This run uses the IHP SG13G2 PDK with a modified .lib file. The gates' delay, capacitance and power values were changed, so the results differ from those of the original IHP SG13G2. The other PDK files (.lef, .gds, wire RC) are unchanged.

### src/rtl/seg_display_driver.sv
// -----------------------------------------------------------------------------
// seg_display_driver
//
// Segment-side driver for a 4-digit multiplexed seven-segment display. The
// active-low anode scan code from an external scan counter selects which digit
// is being shown. This block drives the matching active-low segment and
// decimal-point lines.
//
// New values arrive through a load/ready handshake into a shadow register.
// They are promoted to the displayed value only when the scan wraps to
// digit 0, so a frame never mixes old and new digits. A stall timer forces the
// promotion if the scanner stops moving.
//
// Ports
//   clk      in   system clock, rising edge
//   Reset    in   synchronous active-high reset
//   AN[3:0]  in   anode scan code, active-low one-hot, digit 0 rightmost
//   data     in   16-bit hex value, nibble i -> digit i
//   dp_mask  in   decimal points, bit i lights digit i (captured with data)
//   blank_lz in   leading-zero blanking enable (captured with data)
//   load     in   capture request
//   ready    out  a load will be accepted this cycle
//   seg[6:0] out  segments {g,f,e,d,c,b,a}, active-low, registered
//   dp       out  decimal point, active-low, registered
//   commit   out  shadow becomes the displayed value in this cycle
//   scan_err out  sticky flag for an illegal AN code
// -----------------------------------------------------------------------------
module seg_display_driver #(
    parameter int STALL_LIMIT = 400000
) (
    input  logic        clk,
    input  logic        Reset,
    input  logic [3:0]  AN,
    input  logic [15:0] data,
    input  logic [3:0]  dp_mask,
    input  logic        blank_lz,
    input  logic        load,
    output logic        ready,
    output logic [6:0]  seg,
    output logic        dp,
    output logic        commit,
    output logic        scan_err
);

    localparam int CW = $clog2(STALL_LIMIT);
    localparam logic [CW-1:0] STALL_MAX = CW'(STALL_LIMIT - 1);

    typedef enum logic {S_IDLE, S_PENDING} state_t;

    state_t         r_state;
    logic [15:0]    r_sh_data;
    logic [3:0]     r_sh_dp;
    logic           r_sh_blz;
    logic [15:0]    r_disp_data;
    logic [3:0]     r_disp_dp;
    logic           r_disp_blz;
    logic [3:0]     r_an_q;
    logic [CW-1:0]  r_stall_cnt;
    logic [6:0]     r_seg;
    logic           r_dp;
    logic           r_scan_err;

    logic           w_boundary;
    logic           w_timeout;
    logic           w_commit;
    logic [15:0]    w_src_data;
    logic [3:0]     w_src_dp;
    logic           w_src_blz;
    logic [3:0]     w_sel;
    logic [3:0]     w_blank;
    logic [3:1]     w_nz;
    logic           w_valid;
    logic           w_illegal;
    logic [1:0]     w_idx;
    logic [3:0]     w_nib;
    logic [6:0]     w_hex;

    // The scan wrapping onto digit 0 marks the start of a new frame.
    assign w_boundary = (AN == 4'b1110) && (r_an_q != 4'b1110);
    assign w_timeout  = (r_stall_cnt == STALL_MAX);
    // Reset discards a pending value, so it must never pulse commit.
    assign w_commit   = (r_state == S_PENDING) && (w_boundary || w_timeout) && !Reset;

    // In a commit cycle, decode from the shadow so digit 0 of the new frame
    // already shows the new value.
    assign w_src_data = w_commit ? r_sh_data : r_disp_data;
    assign w_src_dp   = w_commit ? r_sh_dp   : r_disp_dp;
    assign w_src_blz  = w_commit ? r_sh_blz  : r_disp_blz;

    // Per-digit select and leading-zero blanking. Digit i is blank when it and
    // every digit to its left are zero. Digit 0 always shows.
    assign w_blank[0] = 1'b0;
    generate
        for (genvar gi = 0; gi < 4; gi++) begin : g_sel
            assign w_sel[gi] = (AN == ~(4'b0001 << gi));
        end
        for (genvar gi = 1; gi < 4; gi++) begin : g_lz
            assign w_nz[gi]    = |w_src_data[4*gi +: 4];
            assign w_blank[gi] = w_src_blz && ~|w_nz[3:gi];
        end
    endgenerate

    assign w_valid   = |w_sel;
    // 1111 (all off) and 0000 (scanner in reset) blank quietly.
    assign w_illegal = !w_valid && (AN != 4'b1111) && (AN != 4'b0000);

    always_comb begin
        w_idx = 2'd0;
        for (int i = 0; i < 4; i++) begin
            if (w_sel[i]) w_idx = 2'(i);
        end
    end

    assign w_nib = w_src_data[{w_idx, 2'b00} +: 4];

    always_comb begin
        w_hex = 7'b1111111;
        case (w_nib)
            4'h0: w_hex = 7'b1000000;
            4'h1: w_hex = 7'b1111001;
            4'h2: w_hex = 7'b0100100;
            4'h3: w_hex = 7'b0110000;
            4'h4: w_hex = 7'b0011001;
            4'h5: w_hex = 7'b0010010;
            4'h6: w_hex = 7'b0000010;
            4'h7: w_hex = 7'b1111000;
            4'h8: w_hex = 7'b0000000;
            4'h9: w_hex = 7'b0010000;
            4'hA: w_hex = 7'b0001000;
            4'hB: w_hex = 7'b0000011;
            4'hC: w_hex = 7'b1000110;
            4'hD: w_hex = 7'b0100001;
            4'hE: w_hex = 7'b0000110;
            4'hF: w_hex = 7'b0001110;
            default: w_hex = 7'b1111111;
        endcase
    end

    always_ff @(posedge clk) begin
        if (Reset) begin
            r_state     <= S_IDLE;
            r_sh_data   <= '0;
            r_sh_dp     <= '0;
            r_sh_blz    <= 1'b0;
            r_disp_data <= '0;
            r_disp_dp   <= '0;
            r_disp_blz  <= 1'b0;
            r_an_q      <= 4'b1111;
            r_stall_cnt <= '0;
            r_seg       <= 7'b1111111;
            r_dp        <= 1'b1;
            r_scan_err  <= 1'b0;
        end else begin
            r_an_q <= AN;

            // Measures how long the scan code has been frozen while pending.
            if (r_state == S_IDLE || AN != r_an_q)
                r_stall_cnt <= '0;
            else
                r_stall_cnt <= r_stall_cnt + 1'b1;

            case (r_state)
                S_IDLE: begin
                    if (load) begin
                        r_sh_data <= data;
                        r_sh_dp   <= dp_mask;
                        r_sh_blz  <= blank_lz;
                        r_state   <= S_PENDING;
                    end
                end
                S_PENDING: begin
                    if (w_commit) begin
                        r_disp_data <= r_sh_data;
                        r_disp_dp   <= r_sh_dp;
                        r_disp_blz  <= r_sh_blz;
                        r_state     <= S_IDLE;
                    end
                end
                default: r_state <= S_IDLE;
            endcase

            if (w_valid) begin
                r_seg <= w_blank[w_idx] ? 7'b1111111 : w_hex;
                r_dp  <= ~w_src_dp[w_idx];
            end else begin
                r_seg <= 7'b1111111;
                r_dp  <= 1'b1;
            end

            if (w_illegal) r_scan_err <= 1'b1;
        end
    end

    assign ready    = (r_state == S_IDLE);
    assign commit   = w_commit;
    assign seg      = r_seg;
    assign dp       = r_dp;
    assign scan_err = r_scan_err;

endmodule

### config.mk
export PLATFORM = ihp-sg13g2
export DESIGN_NAME = seg_display_driver
export DESIGN_NICKNAME = d
export VERILOG_FILES = /design/src/rtl/seg_display_driver.sv
export SDC_FILE = /design/constraint.sdc
export NUM_CORES = 1
export LEC_CHECK = 0
export ABC_AREA = 0
export BUFFER_PORTS_ARGS = -buffer_cell sg13g2_buf_2
export CAP_MARGIN = 25
export CORE_MARGIN = 20
export CORE_UTILIZATION = 40
export CTS_CLUSTER_DIAMETER = 120
export DETAILED_ROUTE_END_ITERATION = 16
export LIB_FILES = /design/modified/sg13g2_stdcell_typ_1p20V_25C.lib
export SETUP_SLACK_MARGIN = 0.1
export SLEW_MARGIN = 10
export SYNTH_ARGS = -nofsm -noshare
export SYNTH_HDL_FRONTEND = slang
export SYNTH_SLANG_ARGS = --single-unit
### constraint.sdc
create_clock -name clk -period 1.2 [get_ports clk]
set_input_delay 0.24 -clock clk [delete_from_list [all_inputs] [get_ports clk]]
set_output_delay 0.24 -clock clk [all_outputs]
set_load 0.05 [all_outputs]
### ihp-sg13g2_excerpts/config.mk
# Some lines of ihp-sg13g2/config.mk
# A value set with ?= is a default, which the design's own settings replace.
export DONT_USE_CELLS += \
sg13g2_lgcp_1 \
sg13g2_sighold \
sg13g2_slgcp_1 \
sg13g2_dfrbp_2
export IO_PLACER_V ?= Metal2
export IO_PLACER_H ?= Metal3
export MIN_ROUTING_LAYER    ?= Metal2
export MAX_ROUTING_LAYER    ?= Metal5
### ihp-sg13g2_excerpts/tech.lef
# Some lines of ihp-sg13g2/lef/sg13g2_tech.lef
LAYER Metal2
  TYPE ROUTING ;
  DIRECTION VERTICAL ;
  PITCH 0.48 ;
  WIDTH 0.20 ;
END Metal2
LAYER Metal3
  TYPE ROUTING ;
  DIRECTION HORIZONTAL ;
  PITCH 0.42 ;
  WIDTH 0.20 ;
END Metal3
LAYER Metal4
  TYPE ROUTING ;
  DIRECTION VERTICAL ;
  PITCH 0.48 ;
  WIDTH 0.20 ;
END Metal4
LAYER Metal5
  TYPE ROUTING ;
  DIRECTION HORIZONTAL ;
  PITCH 0.42 ;
  WIDTH 0.20 ;
END Metal5
# Some lines of ihp-sg13g2/lef/sg13g2_stdcell.lef
SITE CoreSite
  CLASS CORE ;
  SIZE 0.48 BY 3.78 ;
END CoreSite
### ihp-sg13g2_excerpts/setRC.tcl
# Some lines of ihp-sg13g2/setRC.tcl
# kohm/um and pF/um, for estimates until the routed wires are extracted.
set_layer_rc -layer Metal2 -resistance 2.53519E-03 -capacitance 1.69121E-04
set_layer_rc -layer Metal3 -resistance 1.54329E-03 -capacitance 1.82832E-04
set_layer_rc -layer Metal4 -resistance 6.31424E-04 -capacitance 1.66454E-04
set_layer_rc -layer Metal5 -resistance 6.84051E-04 -capacitance 8.57431E-05
set_wire_rc -signal -resistance 2.07259E-03 -capacitance 1.73072E-04
set_wire_rc -clock -resistance 2.48603E-03 -capacitance 1.44812E-04
### ihp-sg13g2_excerpts/modified/cells.lib
/* modified .lib: these are not the original PDK's values */
/* An excerpt, not the whole library; the values are the modified ones that the flow read. Cells:
   for some kinds of gate, the type with the most total area after synthesis of run 1. It also
   covers part of the worst setup path after layout of run 1. Some of that path's arcs have their
   delay table, with only the index points near the path's slews and loads. Where several tables fit
   an arc's edges, the slowest sets its delay; tables that set no delay on this path are left out.
   Further tables are examples, with their first few index points only. Other cells, attributes and
   tables are omitted. */
/* /design/modified/sg13g2_stdcell_typ_1p20V_25C.lib (modified) */
library (sg13g2_stdcell_typ_1p20V_25C) {
  delay_model : table_lookup;
  capacitive_load_unit (1,pf);
  leakage_power_unit : "1pW";
  time_unit : "1ns";
  voltage_unit : "1V";
  input_threshold_pct_fall : 50;
  input_threshold_pct_rise : 50;
  nom_voltage : 1.2;
  output_threshold_pct_fall : 50;
  output_threshold_pct_rise : 50;
  slew_lower_threshold_pct_fall : 20;
  slew_lower_threshold_pct_rise : 20;
  slew_upper_threshold_pct_fall : 80;
  slew_upper_threshold_pct_rise : 80;
  power_lut_template (POWER_7x7ds1) {
    variable_1 : input_transition_time;
    variable_2 : total_output_net_capacitance;
  }
  lu_table_template (TIMING_DELAY_7x7ds1) {
    variable_1 : input_net_transition;
    variable_2 : total_output_net_capacitance;
  }
  power_lut_template (passive_POWER_7x1ds1) {
    variable_1 : input_transition_time;
  }
  cell (sg13g2_a21oi_1) {
    area : 9.072;
    cell_leakage_power : 87.0025;
    pin (Y) {
      direction : "output";
      function : "!((A1*A2)+B1)";
      max_capacitance : 0.3;
      timing () {
        related_pin : "A1";
        timing_sense : negative_unate;
        timing_type : combinational;
        cell_rise (TIMING_DELAY_7x7ds1) {
          index_1 ("0.0186, 0.0966");
          index_2 ("0.001, 0.0234");
          values ( \
            "0.0290843, 0.110796", \
            "0.0450416, 0.13092" \
          );
        }
      }
      internal_power () {
        related_pin : "B1";
        rise_power (POWER_7x7ds1) {
          index_1 ("0.0186, 0.0966");
          index_2 ("0.001, 0.0234");
          values ( \
            "0.00306464, 0.00367611", \
            "0.00298341, 0.00333601" \
          );
        }
      }
    }
    pin (A1) {
      direction : "input";
      capacitance : 0.00310434;
    }
    pin (A2) {
      direction : "input";
      capacitance : 0.00314097;
    }
    pin (B1) {
      direction : "input";
      capacitance : 0.00296464;
    }
  }
  cell (sg13g2_and3_1) {
    area : 12.7008;
    cell_leakage_power : 120.263;
    pin (X) {
      direction : "output";
      function : "(A*B*C)";
      max_capacitance : 0.3;
      timing () {
        related_pin : "C";
        timing_sense : positive_unate;
        timing_type : combinational;
        cell_rise (TIMING_DELAY_7x7ds1) {
          index_1 ("0.0186, 0.0966");
          index_2 ("0.001, 0.0234, 0.039");
          values ( \
            "0.0648686, 0.112344, 0.140131", \
            "0.08316, 0.131047, 0.158772" \
          );
        }
      }
    }
    pin (A) {
      direction : "input";
      capacitance : 0.00207929;
    }
    pin (B) {
      direction : "input";
      capacitance : 0.00206182;
    }
    pin (C) {
      direction : "input";
      capacitance : 0.00206843;
    }
  }
  cell (sg13g2_buf_1) {
    area : 7.2576;
    cell_leakage_power : 167.682;
    pin (X) {
      direction : "output";
      function : "A";
      max_capacitance : 0.3;
    }
    pin (A) {
      direction : "input";
      capacitance : 0.00185598;
    }
  }
  cell (sg13g2_buf_2) {
    area : 9.072;
    pin (X) {
      direction : "output";
      function : "A";
      max_capacitance : 0.6;
      timing () {
        related_pin : "A";
        timing_sense : positive_unate;
        timing_type : combinational;
        cell_fall (TIMING_DELAY_7x7ds1) {
          index_1 ("0.0186, 0.0966");
          index_2 ("0.001, 0.0468");
          values ( \
            "0.0457858, 0.091926", \
            "0.0729965, 0.120112" \
          );
        }
      }
    }
    pin (A) {
      direction : "input";
      capacitance : 0.00214779;
    }
  }
  cell (sg13g2_dfrbpq_1) {
    area : 48.9888;
    cell_leakage_power : 433.939;
    pin (Q) {
      direction : "output";
      function : "IQ";
      max_capacitance : 0.3;
      timing () {
        related_pin : "CLK";
        timing_sense : non_unate;
        timing_type : rising_edge;
        cell_rise (TIMING_DELAY_7x7ds1) {
          index_1 ("0.0186, 0.0966");
          index_2 ("0.001, 0.0234");
          values ( \
            "0.14537, 0.206047", \
            "0.180311, 0.241523" \
          );
        }
      }
    }
    pin (CLK) {
      direction : "input";
      capacitance : 0.00268659;
      internal_power () {
        rise_power (passive_POWER_7x1ds1) {
          index_1 ("0.0186, 0.0966, 0.174");
          values ( \
            "0.0135876, 0.0131124, 0.0131449" \
          );
        }
      }
    }
    pin (D) {
      direction : "input";
      capacitance : 0.00137703;
    }
    pin (RESET_B) {
      direction : "input";
      capacitance : 0.00493406;
    }
    ff (IQ,IQN) {
      clear : "RESET_B'";
      clocked_on : "CLK";
      next_state : "D";
    }
  }
  cell (sg13g2_inv_1) {
    area : 5.4432;
    cell_leakage_power : 51.0326;
    pin (Y) {
      direction : "output";
      function : "!(A)";
      max_capacitance : 0.3;
      timing () {
        related_pin : "A";
        timing_sense : negative_unate;
        timing_type : combinational;
        cell_rise (TIMING_DELAY_7x7ds1) {
          index_1 ("0.0186, 0.0966, 0.174");
          index_2 ("0.001, 0.0234, 0.039");
          values ( \
            "0.0123388, 0.0509381, 0.0768822", \
            "0.0239, 0.0764274, 0.103405", \
            "0.0296756, 0.096618, 0.126742" \
          );
        }
      }
    }
    pin (A) {
      direction : "input";
      capacitance : 0.00263805;
    }
  }
  cell (sg13g2_mux4_1) {
    area : 38.1024;
    cell_leakage_power : 669.564;
    pin (X) {
      direction : "output";
      function : "(A0*(!S0*!S1))+(A1*(S0*!S1))+(A2*(!S0*S1))+(A3*(S0*S1))";
      max_capacitance : 0.3;
      timing () {
        related_pin : "A0";
        timing_sense : positive_unate;
        timing_type : combinational;
        cell_rise (TIMING_DELAY_7x7ds1) {
          index_1 ("0.0186, 0.0966, 0.174");
          index_2 ("0.001, 0.0234");
          values ( \
            "0.10037, 0.158538", \
            "0.124426, 0.182692", \
            "0.144542, 0.203501" \
          );
        }
      }
    }
    pin (A0) {
      direction : "input";
      capacitance : 0.00255981;
    }
    pin (A1) {
      direction : "input";
      capacitance : 0.00253896;
    }
    pin (A2) {
      direction : "input";
      capacitance : 0.00255857;
    }
    pin (A3) {
      direction : "input";
      capacitance : 0.00261539;
    }
    pin (S0) {
      direction : "input";
      capacitance : 0.00758888;
    }
    pin (S1) {
      direction : "input";
      capacitance : 0.00461661;
    }
  }
  cell (sg13g2_nand2_1) {
    area : 7.2576;
    cell_leakage_power : 127.556;
    pin (Y) {
      direction : "output";
      function : "!(A*B)";
      max_capacitance : 0.3;
      internal_power () {
        related_pin : "B";
        rise_power (POWER_7x7ds1) {
          index_1 ("0.0186, 0.0966");
          index_2 ("0.001, 0.0234, 0.039");
          values ( \
            "0.00264705, 0.00284726, 0.00281376", \
            "0.00244003, 0.00266253, 0.00266958" \
          );
        }
      }
    }
    pin (A) {
      direction : "input";
      capacitance : 0.00245304;
    }
    pin (B) {
      direction : "input";
      capacitance : 0.0025314;
    }
  }
  cell (sg13g2_nand2_2) {
    area : 10.8864;
    pin (Y) {
      direction : "output";
      function : "!(A*B)";
      max_capacitance : 0.6;
      timing () {
        related_pin : "B";
        timing_sense : negative_unate;
        timing_type : combinational;
        cell_fall (TIMING_DELAY_7x7ds1) {
          index_1 ("0.0186, 0.0966");
          index_2 ("0.001, 0.0468");
          values ( \
            "0.0308566, 0.12253", \
            "0.0527671, 0.156541" \
          );
        }
      }
    }
    pin (A) {
      direction : "input";
      capacitance : 0.00475288;
    }
    pin (B) {
      direction : "input";
      capacitance : 0.00485616;
    }
  }
  cell (sg13g2_nor2_1) {
    area : 7.2576;
    cell_leakage_power : 96.1913;
    pin (Y) {
      direction : "output";
      function : "!(A+B)";
      max_capacitance : 0.3;
      timing () {
        related_pin : "B";
        timing_sense : negative_unate;
        timing_type : combinational;
        cell_rise (TIMING_DELAY_7x7ds1) {
          index_1 ("0.0186, 0.0966");
          index_2 ("0.001, 0.0234");
          values ( \
            "0.0198485, 0.094015", \
            "0.0326582, 0.113785" \
          );
        }
      }
    }
    pin (A) {
      direction : "input";
      capacitance : 0.00288865;
    }
    pin (B) {
      direction : "input";
      capacitance : 0.00277311;
    }
  }
  cell (sg13g2_o21ai_1) {
    area : 9.072;
    cell_leakage_power : 141.837;
    pin (Y) {
      direction : "output";
      function : "!((A1+A2)*B1)";
      max_capacitance : 0.3;
      timing () {
        related_pin : "A1";
        timing_sense : negative_unate;
        timing_type : combinational;
        cell_rise (TIMING_DELAY_7x7ds1) {
          index_1 ("0.0186, 0.0966");
          index_2 ("0.001, 0.0234");
          values ( \
            "0.0588205, 0.196792", \
            "0.0839065, 0.225308" \
          );
        }
      }
    }
    pin (A1) {
      direction : "input";
      capacitance : 0.00252866;
    }
    pin (A2) {
      direction : "input";
      capacitance : 0.00250545;
    }
    pin (B1) {
      direction : "input";
      capacitance : 0.00240722;
    }
  }
  cell (sg13g2_or4_1) {
    area : 14.5152;
    cell_leakage_power : 146.449;
    pin (X) {
      direction : "output";
      function : "(A+B+C+D)";
      max_capacitance : 0.3;
      timing () {
        related_pin : "A";
        timing_sense : positive_unate;
        timing_type : combinational;
        cell_rise (TIMING_DELAY_7x7ds1) {
          index_1 ("0.0186, 0.0966");
          index_2 ("0.001, 0.0234");
          values ( \
            "0.0439075, 0.0891742", \
            "0.0719095, 0.117077" \
          );
        }
      }
    }
    pin (A) {
      direction : "input";
      capacitance : 0.00194089;
    }
    pin (B) {
      direction : "input";
      capacitance : 0.00187286;
    }
    pin (C) {
      direction : "input";
      capacitance : 0.00184829;
    }
    pin (D) {
      direction : "input";
      capacitance : 0.00178672;
    }
  }
  cell (sg13g2_tiehi) {
    area : 7.2576;
    cell_leakage_power : 86.5185;
    pin (L_HI) {
      direction : "output";
      function : "1";
    }
  }
  cell (sg13g2_xor2_1) {
    area : 14.5152;
    cell_leakage_power : 153.398;
    pin (X) {
      direction : "output";
      function : "(A^B)";
      max_capacitance : 0.3;
      timing () {
        related_pin : "B";
        timing_sense : positive_unate;
        timing_type : combinational;
        when : "!A";
        cell_fall (TIMING_DELAY_7x7ds1) {
          index_1 ("0.0186, 0.0966, 0.174");
          index_2 ("0.001, 0.0234");
          values ( \
            "0.0591041, 0.103569", \
            "0.0818899, 0.12741", \
            "0.0974061, 0.144071" \
          );
        }
      }
    }
    pin (A) {
      direction : "input";
      capacitance : 0.00430895;
    }
    pin (B) {
      direction : "input";
      capacitance : 0.00385171;
    }
  }
}
(results with the modified .lib)
## Use of the excerpt's cells after synthesis of run 1

Instances and area:

| cell | count | area of all instances (um^2) |
|---|---|---|
| dfrbpq_1 | 75 | 3,674.2 |
| nand2_1 | 100 | 725.8 |
| a21oi_1 | 50 | 453.6 |
| mux4_1 | 7 | 266.7 |
| nor2_1 | 31 | 225.0 |
| xor2_1 | 14 | 203.2 |
| buf_1 | 19 | 137.9 |
| or4_1 | 6 | 87.1 |
| and3_1 | 4 | 50.8 |
| inv_1 | 6 | 32.7 |
| o21ai_1 | 2 | 18.1 |
| buf_2 | 1 | 9.1 |
| tiehi | 1 | 7.3 |
| types not in the excerpt (21) | 94 | 1,164.8 |
| all cells | 410 | 7,056.1 |

## Worst setup path after layout of run 1, arc by arc

Extracted parasitics: loads include the wires, and delays are computed at the effective capacitance, not at the whole load.

- Path type: register to register
- Launch clock arrival: 0.2255 ns

Arcs:

| cell | arc | edges | wire delay to the input (ns) | input transition (ns) | fanout | output load (pF) | cell delay (ns) | arrival at the output (ns) |
|---|---|---|---|---|---|---|---|---|
| dfrbpq_1 | CLK->Q | rise->rise | 0.0000 | 0.0230 | 2 | 0.0068 | 0.1632 | 0.3887 |
| nand4_1 | D->Y | rise->fall | 0.0000 | 0.0355 | 1 | 0.0036 | 0.1004 | 0.4891 |
| buf_2 | A->X | fall->fall | 0.0000 | 0.0722 | 2 | 0.0154 | 0.0791 | 0.5682 |
| nor2_2 | B->Y | fall->rise | 0.0004 | 0.0277 | 2 | 0.0082 | 0.0313 | 0.5998 |
| buf_1 | A->X | rise->rise | 0.0000 | 0.0334 | 1 | 0.0039 | 0.0483 | 0.6482 |
| buf_1 | A->X | rise->rise | 0.0000 | 0.0195 | 1 | 0.0039 | 0.0440 | 0.6922 |
| buf_1 | A->X | rise->rise | 0.0000 | 0.0193 | 1 | 0.0046 | 0.0453 | 0.7376 |
| buf_1 | A->X | rise->rise | 0.0000 | 0.0210 | 1 | 0.0040 | 0.0447 | 0.7823 |
| buf_2 | A->X | rise->rise | 0.0000 | 0.0196 | 1 | 0.0078 | 0.0501 | 0.8325 |
| buf_2 | A->X | rise->rise | 0.0001 | 0.0204 | 1 | 0.0080 | 0.0508 | 0.8834 |
| buf_2 | A->X | rise->rise | 0.0001 | 0.0208 | 1 | 0.0047 | 0.0471 | 0.9306 |
| buf_2 | A->X | rise->rise | 0.0000 | 0.0163 | 1 | 0.0047 | 0.0454 | 0.9761 |
| buf_1 | A->X | rise->rise | 0.0000 | 0.0161 | 1 | 0.0029 | 0.0406 | 1.0168 |
| buf_1 | A->X | rise->rise | 0.0000 | 0.0163 | 1 | 0.0032 | 0.0414 | 1.0582 |
| buf_2 | A->X | rise->rise | 0.0000 | 0.0172 | 3 | 0.0131 | 0.0554 | 1.1136 |
| and3_1 | C->X | rise->rise | 0.0001 | 0.0278 | 2 | 0.0115 | 0.0893 | 1.2030 |
| nand2_2 | B->Y | rise->fall | 0.0002 | 0.0401 | 1 | 0.0075 | 0.0504 | 1.2536 |
| xor2_1 | B->X | fall->fall | 0.0001 | 0.0411 | 1 | 0.0036 | 0.0710 | 1.3246 |
| nor2_1 | B->Y | fall->rise | 0.0000 | 0.0334 | 1 | 0.0043 | 0.0333 | 1.3580 |

- Arrival time: 1.3580 ns
- Required time: 1.3180 ns
- Slack: -0.0400 ns

(results with the modified .lib)
==> results of run 1 <==
-- tightest hold or removal path, stage by stage --
cell	delay, ps
buf_2	50
nor2_1	30
nor3_1	20
-- cell usage in the layout, fill, tap and decap left out, types with 7 or more instances in the layout --
| cell type | count |
|---|---|
| buf_8 | 24 |
| nand2_1 | 97 |
| buf_1 | 69 |
| tiehi | 75 |
| nand3_1 | 9 |
| a21oi_1 | 44 |
| xor2_1 | 14 |
| buf_2 | 65 |
| nor2_1 | 29 |
| mux2_1 | 8 |
| nor3_1 | 7 |
| dfrbpq_1 | 75 |
| mux4_1 | 7 |
| inv_1 | 9 |
| xnor2_1 | 10 |
-- what timing repair did --
| action | 4_1_cts | 5_1_grt |
|---|---|---|
| setup buffers | 19 | 16 |
| cloned | 0 | 0 |
| resized for setup | 16 | 44 |
| pin swaps | 5 | 13 |
| setup endpoints to repair | 8 | 33 |
| hold endpoints to repair | 0 | 0 |
-- per-layer routing --
layer   wire, microns  share of wire [%]  vias up  global-route usage, %
Metal1              -                  -     1805                      -
Metal2           6890                 52     1512                   14.7
Metal3           6020                 45       57                   9.87
Metal4            323                2.4        0                  0.180
Metal5              0                  0        -                      0
-- stage by stage --
stage | instances | area (sq um) | utilization [%] | TNS, ps | worst slack [ps]
6_report | 624 | 9220 | 54.1 | -47.2 | -40.0
5_1_grt | 624 | 9220 | 54.1 | -503 | -121
4_1_cts | 608 | 8870 | 52.1 | 0 | 6.73
3_5_place_dp | 567 | 8190 | 48.1 | -640 | -106
3_3_place_gp | 567 | 8190 | 48.1 | -352 | -66.6
2_1_floorplan | 484 | 7630 | - | 0 | 9.77
-- state kept, by name, summed over array words and instances (netlist names) --
name / flops
dp: 1
scan_err: 1
r_state: 1
r_sh_dp: 4
r_disp_blz: 1
r_disp_dp: 4
r_sh_blz: 1
r_disp_data: 16
r_sh_data: 16
r_stall_cnt: 19
r_an_q: 4
seg: 7
-- cell type report --
| cell class | count | area share [%] |
|---|---|---|
| repair buffers | 144 | 14.9 |
| tie cells | 75 | 5.90 |
| clock inverters | 5 | 0.295 |
| multi-input cells | 301 | 34.2 |
| flip-flops and latches | 75 | 39.9 |
| clock buffers | 17 | 4.25 |
| inverters | 7 | 0.630 |
-- cell families (layout without fill, tap and decap cells) --
kind of cell | Yosys count | in the layout | share of synthesized area [%]
and+or+nand+nor | 203 | 203 | 24.2
DFF | 75 | 75 | 52.1
AOI/OAI and AO/OA | 57 | 57 | 7.58
buffers and inverters | 33 | 173 | 4.68
xor gates and xnor gates | 24 | 24 | 4.94
muxes | 17 | 17 | 6.38
other | 1 | 75 | 0.103
-- worst max path at each step --
stage	start	to	slack, ps	cells past startpoint
floorplan	AN[3]	seg[5]$_SDFF_PP1_	10	11
global placement	Reset	seg[5]$_SDFF_PP1_	-70	10
detailed placement	Reset	seg[5]$_SDFF_PP1_	-110	10
CTS	r_stall_cnt[0]$_SDFF_PP0_	commit	7	9
global route	r_stall_cnt[2]$_SDFF_PP0_	r_stall_cnt[10]$_SDFF_PP0_	-120	18
finish	r_stall_cnt[3]$_SDFF_PP0_	r_stall_cnt[10]$_SDFF_PP0_	-40	18
-- power by group through the flow --
stage	clock (W)	sequential, W	combinational (W)
2_1_floorplan	0	0.00428	0.000189
3_3_place_gp	0	0.00427	0.000296
3_5_place_dp	0	0.00427	0.000301
4_1_cts	0.00163	0.00424	0.000306
5_1_grt	0.00173	0.00425	0.000346
6_report	0.00160	0.00424	0.000314
==> qor.yml, run 1 <==
power:
  ir_drop_v: 0.0114
  power_density_nw_per_um2: 667
  p_leak_nw: 766
  p_comb_share_pct: 5.1
  power_w: 0.00615
  swShare_pct: 13.8
  intPower_w: 0.00530
  power_frac_seq_pct: 68.9
  clockPowerShare_pct: 25.9
  p_sw_w: 0.000848
timing:
  post-route-min-period_ps: 1240
  relSlewSlack_pct: 94.4
  period_share_pct: 103
  max_freq_ghz: 0.806
  hold_ws_ps: 135
  clock_skew_ps: 5.25
  drv_fanout: 1
  final_max_slew_viol_count: 0
  report.final.setup_viol: 2
  tightest_slew_ps: 140
  rsz0062_at_grt: "yes"
  fin_ws_ps: -40.0
  hold_violations: 0
detailed_routing:
  totalWireLength_mm: 13.2
  dr.pass1.iters: 4
  drtAntennaViolNets: 0
  num_vias: 3374
  vias_per_cell: 5.41
  drtIter0Drc: 161
  routedWlPerCell_microns: 21.2
  drc: 0
synth:
  syn-cell-area_sq_um: 7060
  synth.avg_cell_area_sq_um: 17.2
  synth_top_cell_by_area: "dfrbpq_1"
  synth_ff_type: "dfrbpq_1"
  synth_area_leaders: "dfrbpq_1, nand2_1, a21oi_1, mux4_1, nor2_1"
  netlist_instances: 410
  yosysUniqueCellTypes: 34
  yosysMostFrequentCell: "nand2_1"
  synth_top_area_share_pct: 52.1
  ys.warnings.count: 1
  synth_common_cells: "nand2_1, dfrbpq_1, a21oi_1"
  synth_seq_area_share_pct: 52.1
  ys_ff_latch: 75
setup_path:
  crit_type: "flop to flop"
  cp-start-kind: "flop"
  reg2reg_from: "r_stall_cnt[3]$_SDFF_PP0_"
  critPathSlowestCell: "dfrbpq_1"
  r2r-end: "r_stall_cnt[10]$_SDFF_PP0_"
  worstPathArrival_ps: 1360
  critPathTopFamily: "buffers and inverters"
  worst_path_largest_cell_delay_ps: 160
  crit_chain: "nand4_1 > buf_2 > nor2_2 > buf_1 > buf_1 > buf_1 > buf_1 > buf_2 > buf_2 > buf_2 > buf_2 > buf_1 > buf_1 > buf_2 > and3_1 > nand2_2 > xor2_1 > nor2_1"
  r2r.worst_path.cells: 18
  cp_max_fo: 3
  worst_ep_required_time_ps: 1320
  worst_setup_path_end_kind: "flop"
  timing.reg2reg.setup_slack_ps: -40
  critPathBufInv: 12
floorplan:
  nWellTaps: 0
  initial_utilization_pct: 41.4
  coreArea_sq_um: 17000
  ios: 39
  dieArea_sq_um: 29900
  die_h_microns: 173
  num_rows: 34
  fp.dieW_microns: 173
worst_hold_path:
  hp-start: "load"
  hp-class: "input pin to flop"
  worstHoldEndpoint: "r_state$_SDFF_PP0_"
  holdPathStages: 3
outcome:
  status: "finished, violations left"
  violations: "max-fanout violations, negative setup slack"
global_route:
  grt_pass1_vias: 3478
  grt_max_degree: 17
  grtUsageTotal_pct: 6.04
  antenna_found_initial: 0
  gr-total-overflow: 0
  grt_pass1_wl_mm: 20.8
cts:
  cts-root-buf: "buf_4"
  insertion_delay_ps: 230
  ctsHoldBuffers: 0
  cts_made_buffers: 17
  clk_pin_slew_ps: 20
  cts_tree: "built"
  cts.sinks: 75
  h-tree-depth: 4
  clk_path_buf_depth: 2
placement:
  io_buffers: 38
  dp_hpwl_mm: 9.69
  place_congestion: 0.518
cells_and_area:
  num_antenna_cells: 0
  drive_gt1_share_pct: 19.1
  multi_input_area_sq_um: 3150
  area_growth_pct: 30.7
  seq_area_sq_um: 3670
  nets: 649
  num-fill-cells: 949
run:
  drv_cap: 0
(Power assumes the default switching activity.)
==> run 2, diff against run 1 <==
==> constraint.sdc (replaced) <==
create_clock -name clk -period 1.2 [get_ports clk]
set_input_delay 0 -clock clk [delete_from_list [all_inputs] [get_ports clk]]
set_output_delay 0 -clock clk [all_outputs]
set_load 0.05 [all_outputs]
(results with the modified .lib)
==> qor.yml, run 2 (synthesized netlist as in run 1, its figures left out) <==
global_route:
  antenna_found_initial: 0  # unchanged
  grt_pass1_wl_mm: 21.4  # +3.2%
  grtUsageTotal_pct: 6.11  # +0.065 points
  gr-total-overflow: 0  # unchanged
  grt_max_degree: 17  # unchanged
  grt_pass1_vias: 3596  # +3.4%
floorplan:
  initial_utilization_pct: 41.4  # unchanged
  coreArea_sq_um: 17000  # unchanged
  ios: 39  # unchanged
  num_rows: 34  # unchanged
  fp.dieW_microns: 173  # unchanged
  nWellTaps: 0  # unchanged
  die_h_microns: 173  # unchanged
  dieArea_sq_um: 29900  # unchanged
setup_path:
  worst_path_largest_cell_delay_ps: 170  # about the same
  cp_max_fo: 6  # +3
  critPathSlowestCell: "dfrbpq_2"
  crit_type: "flop to flop"
  crit_chain: "nand4_1 > buf_2 > nor2_2 > nand4_1 > buf_2 > and2_2 > inv_8 > mux2_1 > nand2b_2 > and3_1 > or4_1"
  crit_path_start: "r_stall_cnt[0]$_SDFF_PP0_"
  reg2reg_from: "r_stall_cnt[0]$_SDFF_PP0_"
  worstPathArrival_ps: 1290  # -70 ps
  worst_ep_required_time_ps: 1310  # about the same
  worst_setup_path_end_kind: "flop"
  cp-start-kind: "flop"
power:
  ir_drop_v: 0.0190  # +67%
  p_leak_nw: 747  # -2.6%
  power_density_nw_per_um2: 664  # -0.51%
detailed_routing:
  wl_metal2_mm: 7.24  # +5.0%
  routedWlPerCell_microns: 21.1  # -0.64%
  dr_wl_metal4_microns: 350  # +8.4%
  drtIter0Drc: 147  # -8.7%
  dr.pass1.iters: 4  # unchanged
  num_vias: 3352  # -0.65%
  drtAntennaViolNets: 0  # unchanged
  totalWireLength_mm: 13.5  # +1.8%
  vias_per_cell: 5.25  # -3.0%
  wl_metal3_mm: 5.88  # -2.3%
  drc: 0  # unchanged
placement:
  place_congestion: 0.511  # -1.4%
  dp_hpwl_mm: 9.52  # -1.8%
  io_buffers: 38  # unchanged
  placed_area_sq_um: 7950  # -3.0%
  placed_cells: 535  # -5.6%
timing:
  clock_skew_ps: 5.04  # -0.203 ps
  tightest_slew_ps: 215  # +75.0 ps
  relSlewSlack_pct: 91.4  # -3.0 points
  drv_fanout: 1  # unchanged
  rsz0062_at_grt: "yes"
  period_share_pct: 98.1  # -5.3 points
  report.final.setup_viol: 0  # -2
  hold_violations: 0  # unchanged
  final_max_slew_viol_count: 0  # unchanged
  max_freq_ghz: 0.850  # +5.4%
  post-route-min-period_ps: 1180  # -63.0 ps
worst_hold_path:
  hp-start: "Reset"
  hp-class: "input pin to flop"
cells_and_area:
  fin_area_sq_um: 9520  # +3.2%
  final_cell_mix: "nand2_1, tiehi, dfrbpq_1, buf_1, buf_2"
  area_growth_pct: 34.9
  drive_gt1_share_pct: 16.6  # -2.5 points
  reg_top3: "r_stall_cnt x19, r_disp_data x16, r_sh_data x16"
  num_antenna_cells: 0  # unchanged
  nets: 654  # +0.77%
  fin_cells: 639  # +2.4%
  regMostFlops: "r_stall_cnt"
  largest_reg_flops: 19  # unchanged
  utilization_pct: 55.9  # +1.7 points
  final_common_cell: "nand2_1"
cts:
  clk_pin_slew_ps: 20  # about the same
  cts.sinks: 75  # unchanged
  cts_made_buffers: 17  # unchanged
  cts-root-buf: "buf_4"
  cts_tree: "built"
  insertion_delay_ps: 220  # about the same
  clk_path_buf_depth: 2  # unchanged
  h-tree-depth: 4  # unchanged
run:
  drv_cap: 0  # unchanged
outcome:
  violations: "max-fanout violations"
  status: "finished, violations left"
==> run 2: cell count changes in the layout (fill, tap and decap cells not counted), sizes merged <==
cell / before / now
buf: 161 / 142
dlygate4sd3: 0 / 34
==> run 2: power breakdown <==
group | total [W] | switching, W | internal [W]
combinational | 0.000365 | 0.000175 | 0.000190
clock | 0.00171 | 0.000675 | 0.00104
sequential | 0.00424 | 0.0000289 | 0.00421
==> run 2: worst paths after layout <==
| path | end | cells after the start | slack (ps) |
|---|---|---|---|
| worst max-delay path | seg[5]$_SDFF_PP1_ | 11 | 20 |
| worst min-delay path | r_stall_cnt[8]$_SDFF_PP0_ | 4 | 40 |
| worst max register to register | seg[5]$_SDFF_PP1_ | 11 | 20 |
| worst min register to register | r_disp_data[3]$_SDFFE_PP0P_ | 2 | 250 |
==> run 2: critical path, delay by kind of cell (launching register included) <==
kind / cells / cell delay [ps]
buffers and inverters: 3 / 180
DFF: 1 / 170
muxes: 1 / 120
and+or+nand+nor: 7 / 580
==> run 2: stage by stage <==
stage               total power [W]  hold WS, ps  worst slack (ps)  TNS [ps]
CTS                         0.00635         27.0              93.2         0
global placement            0.00455          129              33.8         0
global route                0.00649         28.1             -41.3      -237
detailed placement          0.00456          132              1.68         0
floorplan                   0.00447         69.5              58.6         0
finish                      0.00632         35.0              23.0         0
==> run 2: metal layers <==
metal   track usage [%]  vias up  share of wire, %
Metal2             15.0     1460                54
Metal5                0        -                 0
Metal3             10.0       70                44
Metal1                -     1822                 -
Metal4                0        0               2.6
==> run 2: repair_timing <==
item                                   CTS  global route
setup buffers                           23            15
pin swaps                                4            16
hold buffers                            34             0
setup endpoints to repair               22            36
endpoints found under the hold margin   28             0
resized for setup                        9            49
==> run 2: final cells by class <==
type | count | area [sq um]
Clock buffer | 27 | 464
Clock inverter | 5 | 27.2
Fill cell | 927 | 7510
Inverter | 7 | 50.8
Multi-Input combinational cell | 301 | 3120
Sequential cell | 75 | 3680
Tie cell | 75 | 544
Timing Repair Buffer | 149 | 1630
